## src/rtl/fifo_wr_arbiter_if.sv

```systemverilog
// Requester lanes and FIFO write port for the round-robin write arbiter.
interface fifo_wr_arbiter_if #(
   parameter int unsigned num_req    = 4,
   parameter int unsigned data_width = 8
);
   localparam int unsigned id_width = $clog2(num_req);

   logic [num_req-1:0]            req_valid;
   logic [num_req*data_width-1:0] req_data;
   logic [num_req-1:0]            req_ready;
   logic                          fifo_full;
   logic                          fifo_wr;
   logic [data_width-1:0]         fifo_wdata;
   logic [id_width-1:0]           grant_id;
   logic                          busy;

   // Arbiter side
   modport master (
      input  req_valid, req_data, fifo_full,
      output req_ready, fifo_wr, fifo_wdata, grant_id, busy
   );

   // Requesters and FIFO side
   modport slave (
      output req_valid, req_data, fifo_full,
      input  req_ready, fifo_wr, fifo_wdata, grant_id, busy
   );
endinterface

```

## src/rtl/fifo_wr_arbiter.sv

```systemverilog
// Round-robin arbiter sharing the async FIFO write port among requesters.
// A grant is held for up to burst_max words so a requester's words stay
// contiguous; the handshake (fifo_wr / req_ready) is zero-latency.
module fifo_wr_arbiter #(
   parameter int unsigned num_req    = 4,
   parameter int unsigned data_width = 8,
   parameter int unsigned burst_max  = 4
) (
   input  logic               clk,
   input  logic               reset,
   fifo_wr_arbiter_if.master  bus
);
   localparam int unsigned id_width  = $clog2(num_req);
   localparam int unsigned cnt_width = $clog2(burst_max + 1);
   localparam logic [cnt_width-1:0] last_beat = cnt_width'(burst_max - 1);
   localparam logic [id_width-1:0]  last_id   = id_width'(num_req - 1);

   typedef enum logic {
      IDLE = 1'b0,
      LOCK = 1'b1
   } state_t;

   state_t                 state_q, state_d;
   logic [id_width-1:0]    owner_q, owner_d;
   logic [id_width-1:0]    last_grant_q, last_grant_d;
   logic [cnt_width-1:0]   beat_q, beat_d;

   logic [data_width-1:0]  lane [num_req];
   logic [id_width-1:0]    winner;
   logic [id_width-1:0]    idx;
   logic                   any_valid;
   logic                   xfer;

   // Split the flat data bus into per-requester lanes
   for (genvar g = 0; g < num_req; g++) begin : g_lane
      assign lane[g] = bus.req_data[g*data_width +: data_width];
   end

   // Round-robin search: first valid requester after last_grant, wrapping
   always_comb begin
      winner    = '0;
      any_valid = 1'b0;
      idx       = '0;
      for (int unsigned k = 1; k <= num_req; k++) begin
         idx = id_width'((32'(last_grant_q) + k) % num_req);
         if (!any_valid && bus.req_valid[idx]) begin
            winner    = idx;
            any_valid = 1'b1;
         end
      end
   end

   // State register
   always_ff @(posedge clk) begin
      if (reset) begin
         state_q      <= IDLE;
         owner_q      <= '0;
         last_grant_q <= last_id;
         beat_q       <= '0;
      end else begin
         state_q      <= state_d;
         owner_q      <= owner_d;
         last_grant_q <= last_grant_d;
         beat_q       <= beat_d;
      end
   end

   // Next state, grant release and the write-port handshake
   always_comb begin
      state_d        = state_q;
      owner_d        = owner_q;
      last_grant_d   = last_grant_q;
      beat_d         = beat_q;
      xfer           = 1'b0;
      bus.fifo_wr    = 1'b0;
      bus.req_ready  = '0;
      bus.fifo_wdata = lane[owner_q];
      bus.grant_id   = owner_q;
      bus.busy       = (state_q == LOCK);

      case (state_q)
         IDLE: begin
            if (any_valid) begin
               owner_d = winner;
               beat_d  = '0;
               state_d = LOCK;
            end
         end
         LOCK: begin
            // Reset suppresses the write so a word is never half-accepted
            xfer                   = bus.req_valid[owner_q] && !bus.fifo_full && !reset;
            bus.fifo_wr            = xfer;
            bus.req_ready[owner_q] = xfer;
            if (!bus.req_valid[owner_q]) begin
               state_d      = IDLE;
               last_grant_d = owner_q;
               beat_d       = '0;
            end else if (xfer) begin
               if (beat_q == last_beat) begin
                  state_d      = IDLE;
                  last_grant_d = owner_q;
                  beat_d       = '0;
               end else begin
                  beat_d = beat_q + cnt_width'(1);
               end
            end
         end
         default: begin
            state_d = IDLE;
         end
      endcase
   end
endmodule

```

## src/flat_wrapper.sv

```systemverilog
// flat-port wrapper written by rule: the top's interface ports become plain ports
module fifo_wr_arbiter_flat 
#(
   parameter int unsigned num_req    = 4,
   parameter int unsigned data_width = 8,
   parameter int unsigned burst_max  = 4
)
  (clk, reset, bus_req_valid, bus_req_data, bus_fifo_full, bus_req_ready, bus_fifo_wr, bus_fifo_wdata, bus_grant_id, bus_busy);
  fifo_wr_arbiter_if #(.num_req(num_req), .data_width(data_width)) bus_i ();
  input  logic clk;
  input  logic reset;
  input wire logic [$bits(bus_i.req_valid)-1:0] bus_req_valid;
  input wire logic [$bits(bus_i.req_data)-1:0] bus_req_data;
  input wire logic [$bits(bus_i.fifo_full)-1:0] bus_fifo_full;
  output wire logic [$bits(bus_i.req_ready)-1:0] bus_req_ready;
  output wire logic [$bits(bus_i.fifo_wr)-1:0] bus_fifo_wr;
  output wire logic [$bits(bus_i.fifo_wdata)-1:0] bus_fifo_wdata;
  output wire logic [$bits(bus_i.grant_id)-1:0] bus_grant_id;
  output wire logic [$bits(bus_i.busy)-1:0] bus_busy;
  assign bus_i.req_valid = bus_req_valid;
  assign bus_i.req_data = bus_req_data;
  assign bus_i.fifo_full = bus_fifo_full;
  assign bus_req_ready = bus_i.req_ready;
  assign bus_fifo_wr = bus_i.fifo_wr;
  assign bus_fifo_wdata = bus_i.fifo_wdata;
  assign bus_grant_id = bus_i.grant_id;
  assign bus_busy = bus_i.busy;
  fifo_wr_arbiter #(.num_req(num_req), .data_width(data_width), .burst_max(burst_max)) u_core (.clk(clk), .reset(reset), .bus(bus_i));
endmodule
```

## config.mk

```make
export PLATFORM = asap7
export DESIGN_NAME = fifo_wr_arbiter_flat
export DESIGN_NICKNAME = d
export VERILOG_FILES = /design/src/rtl/fifo_wr_arbiter_if.sv /design/src/rtl/fifo_wr_arbiter.sv /design/src/flat_wrapper.sv
export SDC_FILE = /design/constraint.sdc
export NUM_CORES = 1
export LEC_CHECK = 0
export ABC_CLOCK_PERIOD_IN_PS = 360
export BUFFER_PORTS_ARGS = -buffer_cell BUFx2_ASAP7_75t_R
export CORE_MARGIN = 2
export CORE_UTILIZATION = 30
export CORNER = BC
export DETAILED_ROUTE_END_ITERATION = 10
export PLACE_DENSITY_LB_ADDON = 0.3
export SLEW_MARGIN = 10
export SYNTH_ARGS = -nofsm -noshare
export SYNTH_HDL_FRONTEND = slang
export SYNTH_SLANG_ARGS = --single-unit
```

## constraint.sdc

```tcl
# times in ps, capacitances in fF
create_clock -name clk -period 360 [get_ports clk]
set_clock_uncertainty 15 [all_clocks]
set_input_delay 18 -clock clk [delete_from_list [all_inputs] [get_ports clk]]
set_output_delay 18 -clock clk [all_outputs]
set_load 2 [all_outputs]
```

Yosys cells after proc, flatten, opt, wreduce, memory -nomap -nowiden
Cells that the tools add are included.

storage, ports and cells
  RAM bits = 0
  bits of input ports = 39
  output and inout bits = 16
  word-level logic and storage cells = 76
  memory bits (read-only) = 0
  latch bits = 0
  memories kept = 0
  bits in registers = 8

operators by class
  muxes and demuxes = 38
  div/mod/pow operators = 0
  shift-type cells = 0
  add/subtract/negate cells = 5
  bitwise operators = 3
  equality and inequality tests = 5
  $mul = 0
  order comparisons = 7
  reduce and logical (&&, ||, !) cells = 14

operator list
  kind                   number
  $bmux W8 S2            1
  $mux W8                2
  $lt A2 B3 Y1 const B   5
  $mux W1                15
  $mux W2                7
  $mux W3                4
  $bmux W1 S2            5
  $logic_and A1 B1 Y1    6
  $pmux W3 S2            1
  $logic_not A1 Y1       5
  $add A2 B1 Y2 const B  2
  $add A2 B2 Y2 const B  2
  $and A4 B4 Y4          1
  $mux W4                1
  $ne A2 B2 Y1 const B   2
  $reduce_and A2 Y1      2
  $add A3 B1 Y3 const B  1
  $eq A3 B2 Y1 const B   1
  $ge A3 B3 Y1 const B   1
  $ne A3 B3 Y1 const B   1
  $not A2 Y3             1
  $reduce_and A3 Y1      1
  $demux W1 S2           1
  $ge A2 B1 Y1 const B   1
  other kinds (3)        3

Longest topological paths before layout
Gate-level depths: netlist (run 1).

  word-level depth = 15
  gate-level depth with buffers = 5

Least setup slack after synthesis (run 1)
OpenSTA, ideal clock, no wires.

  path kind = register -> register
  from = register u_core.owner_q[1], in the netlist u_core.bus.grant_id[1]
  to = register u_core.last_grant_q[1]
  setup time = 10.1 ps
  period minus slack after synthesis = 184.5 ps
  path slack = 175.5 ps
  stages on the path, launching flop included = 6
  data arrival time = 159.4 ps
  required time = 334.9 ps
  cells stage by stage = DFFHQNx1 > NAND2x2 > OA211x2 > BUFx6f > OR5x1 > OA211x2

on the way
  longest elaborated chain between the ends = 6
  elaborated cells on any way between the ends = 10
  classes of those cells = 2 x eq/ne; 5 x mux; 3 x reduce/logical

ends and longest elaborated chain
  element                             line                                          RTL
  start, declared                     fifo_wr_arbiter.sv:24                         logic [id_width-1:0] owner_q, owner_d;
  start signal, assigned              fifo_wr_arbiter.sv:62                         owner_q <= owner_d;
  $bmux W1 S2                         fifo_wr_arbiter.sv:91, fifo_wr_arbiter.sv:94
  $mux W1 (not written as such)       fifo_wr_arbiter.sv:91, fifo_wr_arbiter.sv:94
  $logic_and A1 B1 Y1 (2 in a row)    fifo_wr_arbiter.sv:91                         xfer = bus.req_valid[owner_q] && !bus.fifo_full && !reset;
  $ne A2 B2 Y1 (no source line)       -
  $reduce_and A3 Y1 (no source line)  -
  end signal, assigned                fifo_wr_arbiter.sv:58                         last_grant_q <= last_id;
  end signal, assigned                fifo_wr_arbiter.sv:63                         last_grant_q <= last_grant_d;
  end, declared                       fifo_wr_arbiter.sv:25                         logic [id_width-1:0] last_grant_q, last_grant_d;

Parallel ways exist; a longest one is shown, timed or not. The select of a mux whose other input is x is not followed.
A chain may end at the register's enable or synchronous reset.

Worst setup path in the final report (run 1)
  from = register u_core.owner_q[1], in the netlist u_core.bus.grant_id[1]
  to = output bus_req_ready[0]

on the way
  longest elaborated chain between the ends = 6
  elaborated cells on any way between the ends = 11
  classes of those cells = 2 x order compare; 5 x mux; 1 x bitwise; 3 x reduce/logical

ends and longest elaborated chain
  element                                                               line                                          RTL
  $lt A2 B3 Y1 (not written as such) (tied with other cells)            fifo_wr_arbiter.sv:93                         bus.req_ready[owner_q] = xfer;
  $logic_and A1 B1 Y1 (not written as such) or $mux W1 (tied branches)  fifo_wr_arbiter.sv:93, fifo_wr_arbiter.sv:91
  $mux W1 (not written as such) or $logic_and A1 B1 Y1 (tied branches)  fifo_wr_arbiter.sv:93, fifo_wr_arbiter.sv:91
  $demux W1 S2 or $logic_and A1 B1 Y1 (tied branches)                   fifo_wr_arbiter.sv:93, fifo_wr_arbiter.sv:91
  $and A4 B4 Y4 (no source line) *                                      -
  $mux W4 *                                                             fifo_wr_arbiter.sv:81                         case (state_q)
  end, declared                                                         flat_wrapper.sv:15                            output wire logic [$bits(bus_i.req_ready)-1:0] bus_req_ready;

Every way passes the cells marked *; elsewhere a longest branch is shown, timed or not. The select of a mux whose other input is x is not followed.

==> results of run 1 <==
worst max-delay path: cells and delay by family (launching register included):
kind | cells | cell delay [ps]
flip-flops | 1 | 86
AND/OR/NAND/NOR | 1 | 31
buffers and inverters | 3 | 63
AO/OA/AOI/OAI | 1 | 23
final cells by class:
class,count,area [µm²],area share (%)
Multi-Input combinational cell,106,10.86,55.39
Timing Repair Buffer,55,4.024,20.52
Sequential cell,8,2.333,11.90
Tap cell,50,1.458,7.435
Inverter,15,0.7144,3.643
Clock buffer,3,0.2187,1.115
state kept, by name, summed over array words and instances, names as in the netlist:
register             flops
u_core.beat_q            3
u_core.bus.busy          1
u_core.last_grant_q      2
u_core.bus.grant_id      2
stage by stage:
stage / utilization (%) / hold slack [ps] / worst slack (ps)
finish: 42.03 / 8.865 / 92.28
global route: 42.03 / 9.589 / 77.65
CTS: 42.03 / 8.790 / 89.29
detailed placement: 41.56 / 23.13 / 121.5
global placement: 41.56 / 22.84 / 124.2
floorplan: - / 20.69 / 175.5
layer usage:
| metal | share of wire, % | track usage [%] |
|---|---|---|
| M6 | 0 | 0 |
| M4 | 13 | 2.133 |
| M7 | 0 | 0 |
| M5 | 3.7 | 1.450 |
| M3 | 37 | 6.164 |
| M2 | 47 | 11.07 |
kinds of logic after synthesis:
family / share of synthesized area (%)
AO/OA/AOI/OAI: 36.75
buffers and inverters: 9.861
flip-flops: 15.94
AND/OR/NAND/NOR: 37.45
cells in the final DEF (no fill, tap or decap), drive strengths merged:
| master | instances |
|---|---|
| AO21 | 19 |
| AOI211 | 2 |
| AO221 | 3 |
| OR2 | 12 |
| NOR3 | 1 |
| AND5 | 3 |
| OA31 | 1 |
| OA211 | 4 |
| AND3 | 2 |
| BUF | 58 |
| OR5 | 3 |
| NAND2 | 4 |
| NOR2 | 3 |
| AND4 | 2 |
| OR4 | 5 |
| OA21 | 10 |
| OAI21 | 2 |
| INV | 15 |
| AO32 | 2 |
| AOI21 | 3 |
| DFFHQN | 8 |
| AOI221 | 2 |
| AND2 | 17 |
| OR3 | 6 |
power groups by stage:
stage	Combinational (mW)	Sequential [mW]	Clock, mW
after floorplan	0.0926	0.0459	0
after global placement	0.112	0.0531	0
after detailed placement	0.112	0.0531	0
after CTS	0.112	0.0521	0.0234
after global routing	0.117	0.0527	0.0245
final	0.112	0.0520	0.0232
final timing paths:
kind,start,end,slack [ps],cells after the start
max,u_core.bus.grant_id[1]$_SDFFE_PP0P_,bus_req_ready[0],92,5
min,reset,u_core.beat_q[2]$_SDFFE_PP0P_,9,3
max reg2reg,u_core.bus.grant_id[1]$_SDFFE_PP0P_,u_core.last_grant_q[0]$_SDFFE_PP1P_,133,4
min reg2reg,u_core.beat_q[2]$_SDFFE_PP0P_,u_core.beat_q[2]$_SDFFE_PP0P_,23,1
==> impl_metrics.py, run 1 <==
metrics = {
    "sta": {
        "setup_viol": 0,
        "tightest_slew_ps": 132.2,
        "setup_tns_ps": 0,
        "relSlewSlack_pct": 58.69,
        "fin_crit_sh_pct": 74.37,
        "hold_violations": 0,
        "rsz0062_at_grt": "false",
        "min_period_ps": 267.7,
        "clock.fmax_ghz": 3.735,
        "slew_violations": 0,
    },
    "route": {
        "ant_nets": 0,
        "dr_wl_m3_um": 160,
        "firstDrtPassIters": 2,
        "drc": 0,
        "initialDrtViolationCount": 47,
        "wire_per_inst_um": 1.844,
        "m2_length_um": 204,
        "routed_via_density": 6.219,
        "dr_wl_m4_um": 56,
        "vias": 1474,
        "drt_wl_total_um": 437,
    },
    "placement": {
        "place_congestion": 0.5401,
        "placedCellCount": 234,
        "hpwl_um": 354.4,
        "placed_area_um2": 19.39,
        "port_buffers": 54,
    },
    "critical_path": {
        "critPathSlowestCell": "DFFHQNx1",
        "critical_path.cell_chain": "INVx2 > BUFx3 > AO21x1 > AND5x1 > BUFx2",
        "critPathKind": "reg2out",
        "cp.required_ps": 327,
        "cp-start-kind": "flop",
        "slowest_delay_ps": 87,
        "crit_arrival_ps": 235,
        "crit_path_max_fanout": 25,
        "endpoint_kind": "primary output",
    },
    "run_status": {
        "status": "completed",
    },
    "floorplanning": {
        "io_pins": 55,
        "core_um2": 46.66,
        "dieHeight_um": 10.99,
        "rows": 25,
        "start_util_pct": 31.37,
        "fp.dieW_um": 10.99,
        "die_area_um2": 120.7,
    },
    "synth": {
        "ys_top_cells_by_area": "DFFHQNx1 16%, AO21x1 11%, AND2x2 10%",
        "ys_warn_count": 1,
        "synthCells": 138,
        "synth.distinct_cells": 27,
        "synthArstFlopShare_pct": 0,
        "ys_top_cells_by_count": "19 x AO21x1, 17 x AND2x2, 12 x OR2x2",
        "syn_area_um2": 14.64,
        "yosysTopAreaCell": "DFFHQNx1",
        "synth_top_area_share_pct": 15.94,
        "synth-seq-area-share_pct": 15.94,
        "synth_top_flop_cell": "DFFHQNx1",
        "avgSynthCellArea_um2": 0.1061,
        "yosysMostFrequentCell": "AO21x1",
        "synth_seq_cells": 8,
        "syn_nets": 177,
    },
    "global_routing": {
        "grt_pass1_wl_um": 672,
        "grt_pass1_vias": 1302,
        "track_usage_pct": 4.224,
        "grt_max_degree": 26,
        "overflow": 0,
    },
    "clock_tree": {
        "cts_buffers": 3,
        "cts_tree": "done",
        "cts_setup_buffers": 0,
        "ctsHoldBuffers": 0,
        "cts_resized": 0,
        "clkTransAtPathRegs_ps": 12,
        "clockBufferDepth": 2,
        "clock_latency_ps": 28,
        "clock-sinks": 8,
        "htreeDepth": 1,
        "cts_root_buffer": "BUFx2",
    },
    "power": {
        "sw_frac_of_total_pct": 38.89,
        "intPower_mw": 0.1142,
        "p_leak_nw": 11.79,
        "sequentialPowerShare_pct": 27.8,
        "p_clk_share_pct": 12.4,
        "power_density_nw_per_um2": 9532,
        "p_total_mw": 0.1869,
        "p_sw_mw": 0.07269,
        "ir_drop_mv": 1.205,
        "comb_power_share_pct": 59.8,
    },
    "layout": {
        "final_cells": 237,
        "antennaDiodeCount": 0,
        "fillers": 256,
        "final_area_um2": 19.61,
        "syn_to_final_growth_pct": 33.97,
        "drive_gt1_share_pct": 57.22,
        "final_nets": 228,
    },
    "flow_run": {
        "max-cap-violations": 0,
    },
    "worst_hold_path": {
        "hp-class": "in2reg",
    },
}
Note: power is estimated with default switching activity, not from simulation.
==> run 2, diff against run 1 <==
--- a/config.mk
+++ b/config.mk
@@ -5,7 +5,7 @@
 export SDC_FILE = /design/constraint.sdc
 export NUM_CORES = 1
 export LEC_CHECK = 0
-export ABC_CLOCK_PERIOD_IN_PS = 360
+export ABC_CLOCK_PERIOD_IN_PS = 250
 export BUFFER_PORTS_ARGS = -buffer_cell BUFx2_ASAP7_75t_R
 export CORE_MARGIN = 2
 export CORE_UTILIZATION = 30
==> constraint.sdc (replaced) <==
# times in ps, capacitances in fF
create_clock -name clk -period 250 [get_ports clk]
set_clock_uncertainty 15 [all_clocks]
set_input_delay 12.5 -clock clk [delete_from_list [all_inputs] [get_ports clk]]
set_output_delay 12.5 -clock clk [all_outputs]
set_load 2 [all_outputs]
==> impl_metrics.py, run 2 (synthesis gave the netlist of run 1 again) <==
metrics = {
    "run_status": {
        "status": "completed",
    },
    "sta": {
        "rsz0062_at_grt": "false",
        "fin_crit_sh_pct": 91.90,
        "relSlewSlack_pct": 79.39,
        "fin_hold_ws_ps": 3.635,
        "min_period_ps": 229.8,
        "clock.fmax_ghz": 4.352,
        "setup_viol": 0,
        "setup_tns_ps": 0,
        "tightest_slew_ps": 65.96,
        "hold_violations": 0,
        "slew_violations": 0,
    },
    "layout": {
        "regMostFlops": "u_core.beat_q",
        "layout_common_cells": "57 x BUFx2, 19 x AO21x1, 17 x AND2x2",
        "antennaDiodeCount": 0,
        "syn_to_final_growth_pct": 35.16,
        "layout_commonest_cell": "BUFx2",
        "largest_reg_flops": 3,
        "final_nets": 230,
        "drive_gt1_share_pct": 57.67,
    },
    "route": {
        "drt_wl_total_um": 430,
        "initialDrtViolationCount": 49,
        "drc": 0,
        "m2_length_um": 200,
        "ant_nets": 0,
        "wire_per_inst_um": 1.799,
        "dr_wl_m4_um": 56,
        "routed_via_density": 6.017,
        "firstDrtPassIters": 3,
        "vias": 1438,
        "dr_wl_m3_um": 154,
    },
    "floorplanning": {
        "core_um2": 46.66,
        "die_area_um2": 120.7,
        "start_util_pct": 31.37,
        "fp.dieW_um": 10.99,
        "dieHeight_um": 10.99,
        "rows": 25,
        "io_pins": 55,
    },
    "critical_path": {
        "slowest_delay_ps": 60,
        "crit_path_max_fanout": 18,
        "endpoint_kind": "primary output",
        "r2r_cells": 4,
        "cp.required_ps": 223,
        "critPathSlowestCell": "DFFHQNx1",
        "critical_path.cell_chain": "BUFx3 > AND2x2 > AO21x1 > OR2x2 > OA21x2 > BUFx2",
        "crit_arrival_ps": 202,
        "cp-start-kind": "flop",
        "path_depth": 6,
        "path_delay_family": "flip-flops",
        "critPathKind": "reg2out",
        "critPathBufInv": 2,
    },
    "global_routing": {
        "m4_usage_pct": 2.165,
        "overflow": 0,
        "grt_max_degree": 21,
        "use_m3_pct": 6.264,
        "grt_pass1_vias": 1288,
        "grtUsagem2_pct": 10.79,
        "grt_pass1_wl_um": 673,
        "track_usage_pct": 4.202,
        "grt_busiest_layer": "M2",
    },
    "clock_tree": {
        "ctsHoldBuffers": 0,
        "clockBufferDepth": 2,
        "clock-sinks": 8,
        "clock_latency_ps": 28,
        "cts_root_buffer": "BUFx2",
        "cts_resized": 0,
        "htreeDepth": 1,
        "cts_tree": "done",
        "cts_buffers": 3,
        "clkTransAtPathRegs_ps": 12,
        "cts_setup_buffers": 0,
    },
    "power": {
        "power_density_nw_per_um2": 13650,
        "ir_drop_mv": 2.274,
        "p_leak_nw": 11.99,
    },
    "placement": {
        "port_buffers": 54,
        "place_congestion": 0.5272,
        "hpwl_um": 353.8,
    },
    "flow_run": {
        "max-cap-violations": 0,
    },
    "worst_hold_path": {
        "hp-class": "in2reg",
        "hold_depth": 3,
    },
}
## run 2: path summary, 6_finish.rpt
| check | start | to | slack [ps] |
|---|---|---|---|
| setup / recovery | u_core.bus.grant_id[1]$_SDFFE_PP0P_ | bus_fifo_wdata[5] | 20 |
| hold / removal | reset | u_core.beat_q[2]$_SDFFE_PP0P_ | 4 |
| setup reg to reg | u_core.bus.grant_id[1]$_SDFFE_PP0P_ | u_core.last_grant_q[1]$_SDFFE_PP1P_ | 59 |
| hold reg to reg | u_core.beat_q[2]$_SDFFE_PP0P_ | u_core.beat_q[2]$_SDFFE_PP0P_ | 23 |
## run 2: tightest hold or removal path, stage by stage
cell	delay [ps]
BUFx2	20
AO21x1	17
AOI211x1	8
## run 2: through the flow
stage          worst slack, ps  cells  total power, mW  util, %  cell area [µm²]
2_1_floorplan            65.55    138           0.1995        -            14.64
3_3_place_gp             53.44    236           0.2394    41.94            19.57
3_5_place_dp             51.22    236           0.2395    41.94            19.57
4_1_cts                  19.61    239           0.2721    42.41            19.79
5_1_grt                  12.82    239           0.2817    42.41            19.79
6_report                 20.25    239           0.2702    42.41            19.79
## run 2: cell type report
cell class                 instances  area, µm²
inverter                          15     0.7144
fill                             264      26.87
timing repair buffer              57      4.199
multi-input combinational        106      10.86
clock buffer                       3     0.2187
sequential                         8      2.333
tap                               50      1.458
## run 2: power breakdown
part	internal, mW	leakage [nW]	switching (mW)	total (mW)
clock network	0.0161	0.130	0.0172	0.0333
logic	0.0909	10.6	0.0773	0.168
registers	0.0586	1.24	0.00999	0.0686
total	0.166	12.0	0.105	0.270
## run 2: routing by layer
layer	vias to the layer above	part of all wire, %
M1	602	-
M2	711	47
M3	107	36
M4	18	13
M5	0	4.4
M6	0	0
M7	-	0
==> run 3, diff against run 2 <==
--- a/config.mk
+++ b/config.mk
@@ -7,9 +7,9 @@
 export LEC_CHECK = 0
 export ABC_CLOCK_PERIOD_IN_PS = 250
 export BUFFER_PORTS_ARGS = -buffer_cell BUFx2_ASAP7_75t_R
-export CORE_MARGIN = 2
 export CORE_UTILIZATION = 30
 export CORNER = BC
+export CTS_BUF_LIST = BUFx4_ASAP7_75t_R BUFx8_ASAP7_75t_R
 export DETAILED_ROUTE_END_ITERATION = 10
 export PLACE_DENSITY_LB_ADDON = 0.3
 export SLEW_MARGIN = 10
==> impl_metrics.py, run 3 (synthesis gave the netlist of run 1 again) <==
metrics = {
    "critical_path": {
        "critPathKind": "reg2out",
        "cp-startpoint": "u_core.bus.grant_id[1]$_SDFFE_PP0P_",
        "r2r_setup_slack_ps": 59,
        "cp.required_ps": 223,
        "timing.rr.end": "u_core.last_grant_q[1]$_SDFFE_PP1P_",
        "endpoint_kind": "primary output",
        "critical_path.cell_chain": "BUFx3 > AND2x2 > AO21x1 > OR2x2 > OA21x2 > BUFx2",
        "critPathSlowestCell": "DFFHQNx1",
        "slowest_delay_ps": 59,
        "cp-start-kind": "flop",
        "crit_arrival_ps": 207,
        "crit_path_max_fanout": 18,
        "r2r_cells": 4,
        "worstReg2RegStart": "u_core.bus.grant_id[0]$_SDFFE_PP0P_",
    },
    "placement": {
        "dp_slack_ps": 52.86,
        "place_congestion": 0.5046,
        "hpwl_um": 301.9,
        "port_buffers": 54,
        "placed_area_um2": 19.57,
    },
    "layout": {
        "largest_reg_flops": 3,
        "antennaDiodeCount": 0,
        "final_area_um2": 20.02,
        "fillers": 273,
        "regMostFlops": "u_core.beat_q",
        "syn_to_final_growth_pct": 36.76,
        "drive_gt1_share_pct": 58.12,
        "final_nets": 232,
        "layout_commonest_cell": "BUFx2",
        "layout_common_cells": "56 x BUFx2, 19 x AO21x1, 17 x AND2x2",
    },
    "sta": {
        "fin_crit_sh_pct": 93.77,
        "hold_violations": 0,
        "setup_tns_ps": 0,
        "min_period_ps": 234.4,
        "fin_hold_ws_ps": 0.2499,
        "layout_setup_ws_ps": 15.56,
        "rsz0062_at_grt": "false",
        "tightest_slew_ps": 64.15,
        "setup_viol": 0,
        "relSlewSlack_pct": 79.95,
        "clock.fmax_ghz": 4.266,
        "slew_violations": 0,
    },
    "clock_tree": {
        "clock-sinks": 8,
        "cts_root_buffer": "BUFx4",
        "cts_buffers": 3,
        "clockBufferDepth": 2,
        "cts_tree": "done",
        "clkTransAtPathRegs_ps": 10,
        "htreeDepth": 1,
        "clock_latency_ps": 35,
    },
    "flow_run": {
        "max-cap-violations": 0,
    },
    "run_status": {
        "status": "completed",
    },
    "route": {
        "ant_nets": 0,
        "drc": 0,
        "firstDrtPassIters": 3,
        "routed_via_density": 5.992,
        "wire_per_inst_um": 1.568,
        "drt_wl_total_um": 378,
        "vias": 1444,
        "initialDrtViolationCount": 17,
    },
    "global_routing": {
        "overflow": 0,
        "grt_max_degree": 21,
        "grt_pass1_vias": 1343,
        "grt_pass1_wl_um": 606,
        "track_usage_pct": 5.775,
    },
    "power": {
        "ir_drop_mv": 1.926,
        "power_density_nw_per_um2": 14150,
        "p_leak_nw": 12.18,
    },
    "worst_hold_path": {
        "hold_depth": 4,
        "hold_end": "u_core.bus.grant_id[1]$_SDFFE_PP0P_",
        "hp-class": "in2reg",
        "hp-start": "bus_req_valid[3]",
    },
    "floorplanning": {
        "rows": 25,
        "core_um2": 46.66,
        "start_util_pct": 31.37,
        "die_area_um2": 80.73,
        "dieHeight_um": 8.985,
        "fp.dieW_um": 8.985,
        "io_pins": 55,
    },
}
## run 3: layer usage
metal / share of wire (%) / wire length, µm / vias up / GRT usage [%]
M1: - / - / 606 / -
M2: 40 / 150 / 731 / 13.72
M6: 0 / 0 / 0 / 0
M4: 16 / 62 / 18 / 2.676
M7: 0 / 0 / - / 0
M3: 39 / 148 / 89 / 9.671
M5: 4.5 / 17 / 0 / 2.253
## run 3: worst max-delay path by stage
| stage | end | slack (ps) | cells after the start |
|---|---|---|---|
| finish | bus_fifo_wdata[4] | 16 | 6 |
| global route | bus_fifo_wr | 8 | 5 |
| CTS | bus_fifo_wdata[0] | 15 | 6 |
| detailed placement | bus_fifo_wdata[0] | 53 | 6 |
| global placement | bus_fifo_wdata[0] | 53 | 6 |
| floorplan | u_core.last_grant_q[1]$_SDFFE_PP1P_ | 66 | 5 |
## run 3: worst max-delay path: cells and delay by family (launching register included)
| family | cells | cell delay (ps) |
|---|---|---|
| flops | 1 | 59 |
| simple gates | 2 | 36 |
| buf+inv | 2 | 48 |
| compound gates | 2 | 27 |
## run 3: metrics by stage
| step | instances | util [%] | power, mW |
|---|---|---|---|
| after global routing | 241 | 42.91 | 0.2942 |
| after detailed placement | 236 | 41.94 | 0.2385 |
| after floorplan | 138 | - | 0.1995 |
| final | 241 | 42.91 | 0.2833 |
| after global placement | 236 | 41.94 | 0.2383 |
| after CTS | 241 | 42.91 | 0.2850 |
## run 3: cell type report
type	count	area (µm²)	area share [%]
multi-input cells	106	10.86	54.26
repair buffers	59	4.345	21.70
flip-flops and latches	8	2.333	11.65
well taps	50	1.458	7.283
inverters	15	0.7144	3.569
clock buffers	3	0.3062	1.530
## run 3: timing repair
action | in CTS | in global routing
hold buffers | 2 | 0
gates resized for setup | 0 | 0
setup buffers | 0 | 0
hold endpoints to repair | 4 | 0
## run 3: power breakdown
group | switching, mW | internal, mW
Sequential | 0.00988 | 0.0588
Clock | 0.0174 | 0.0286
Combinational | 0.0773 | 0.0914
Total | 0.105 | 0.179
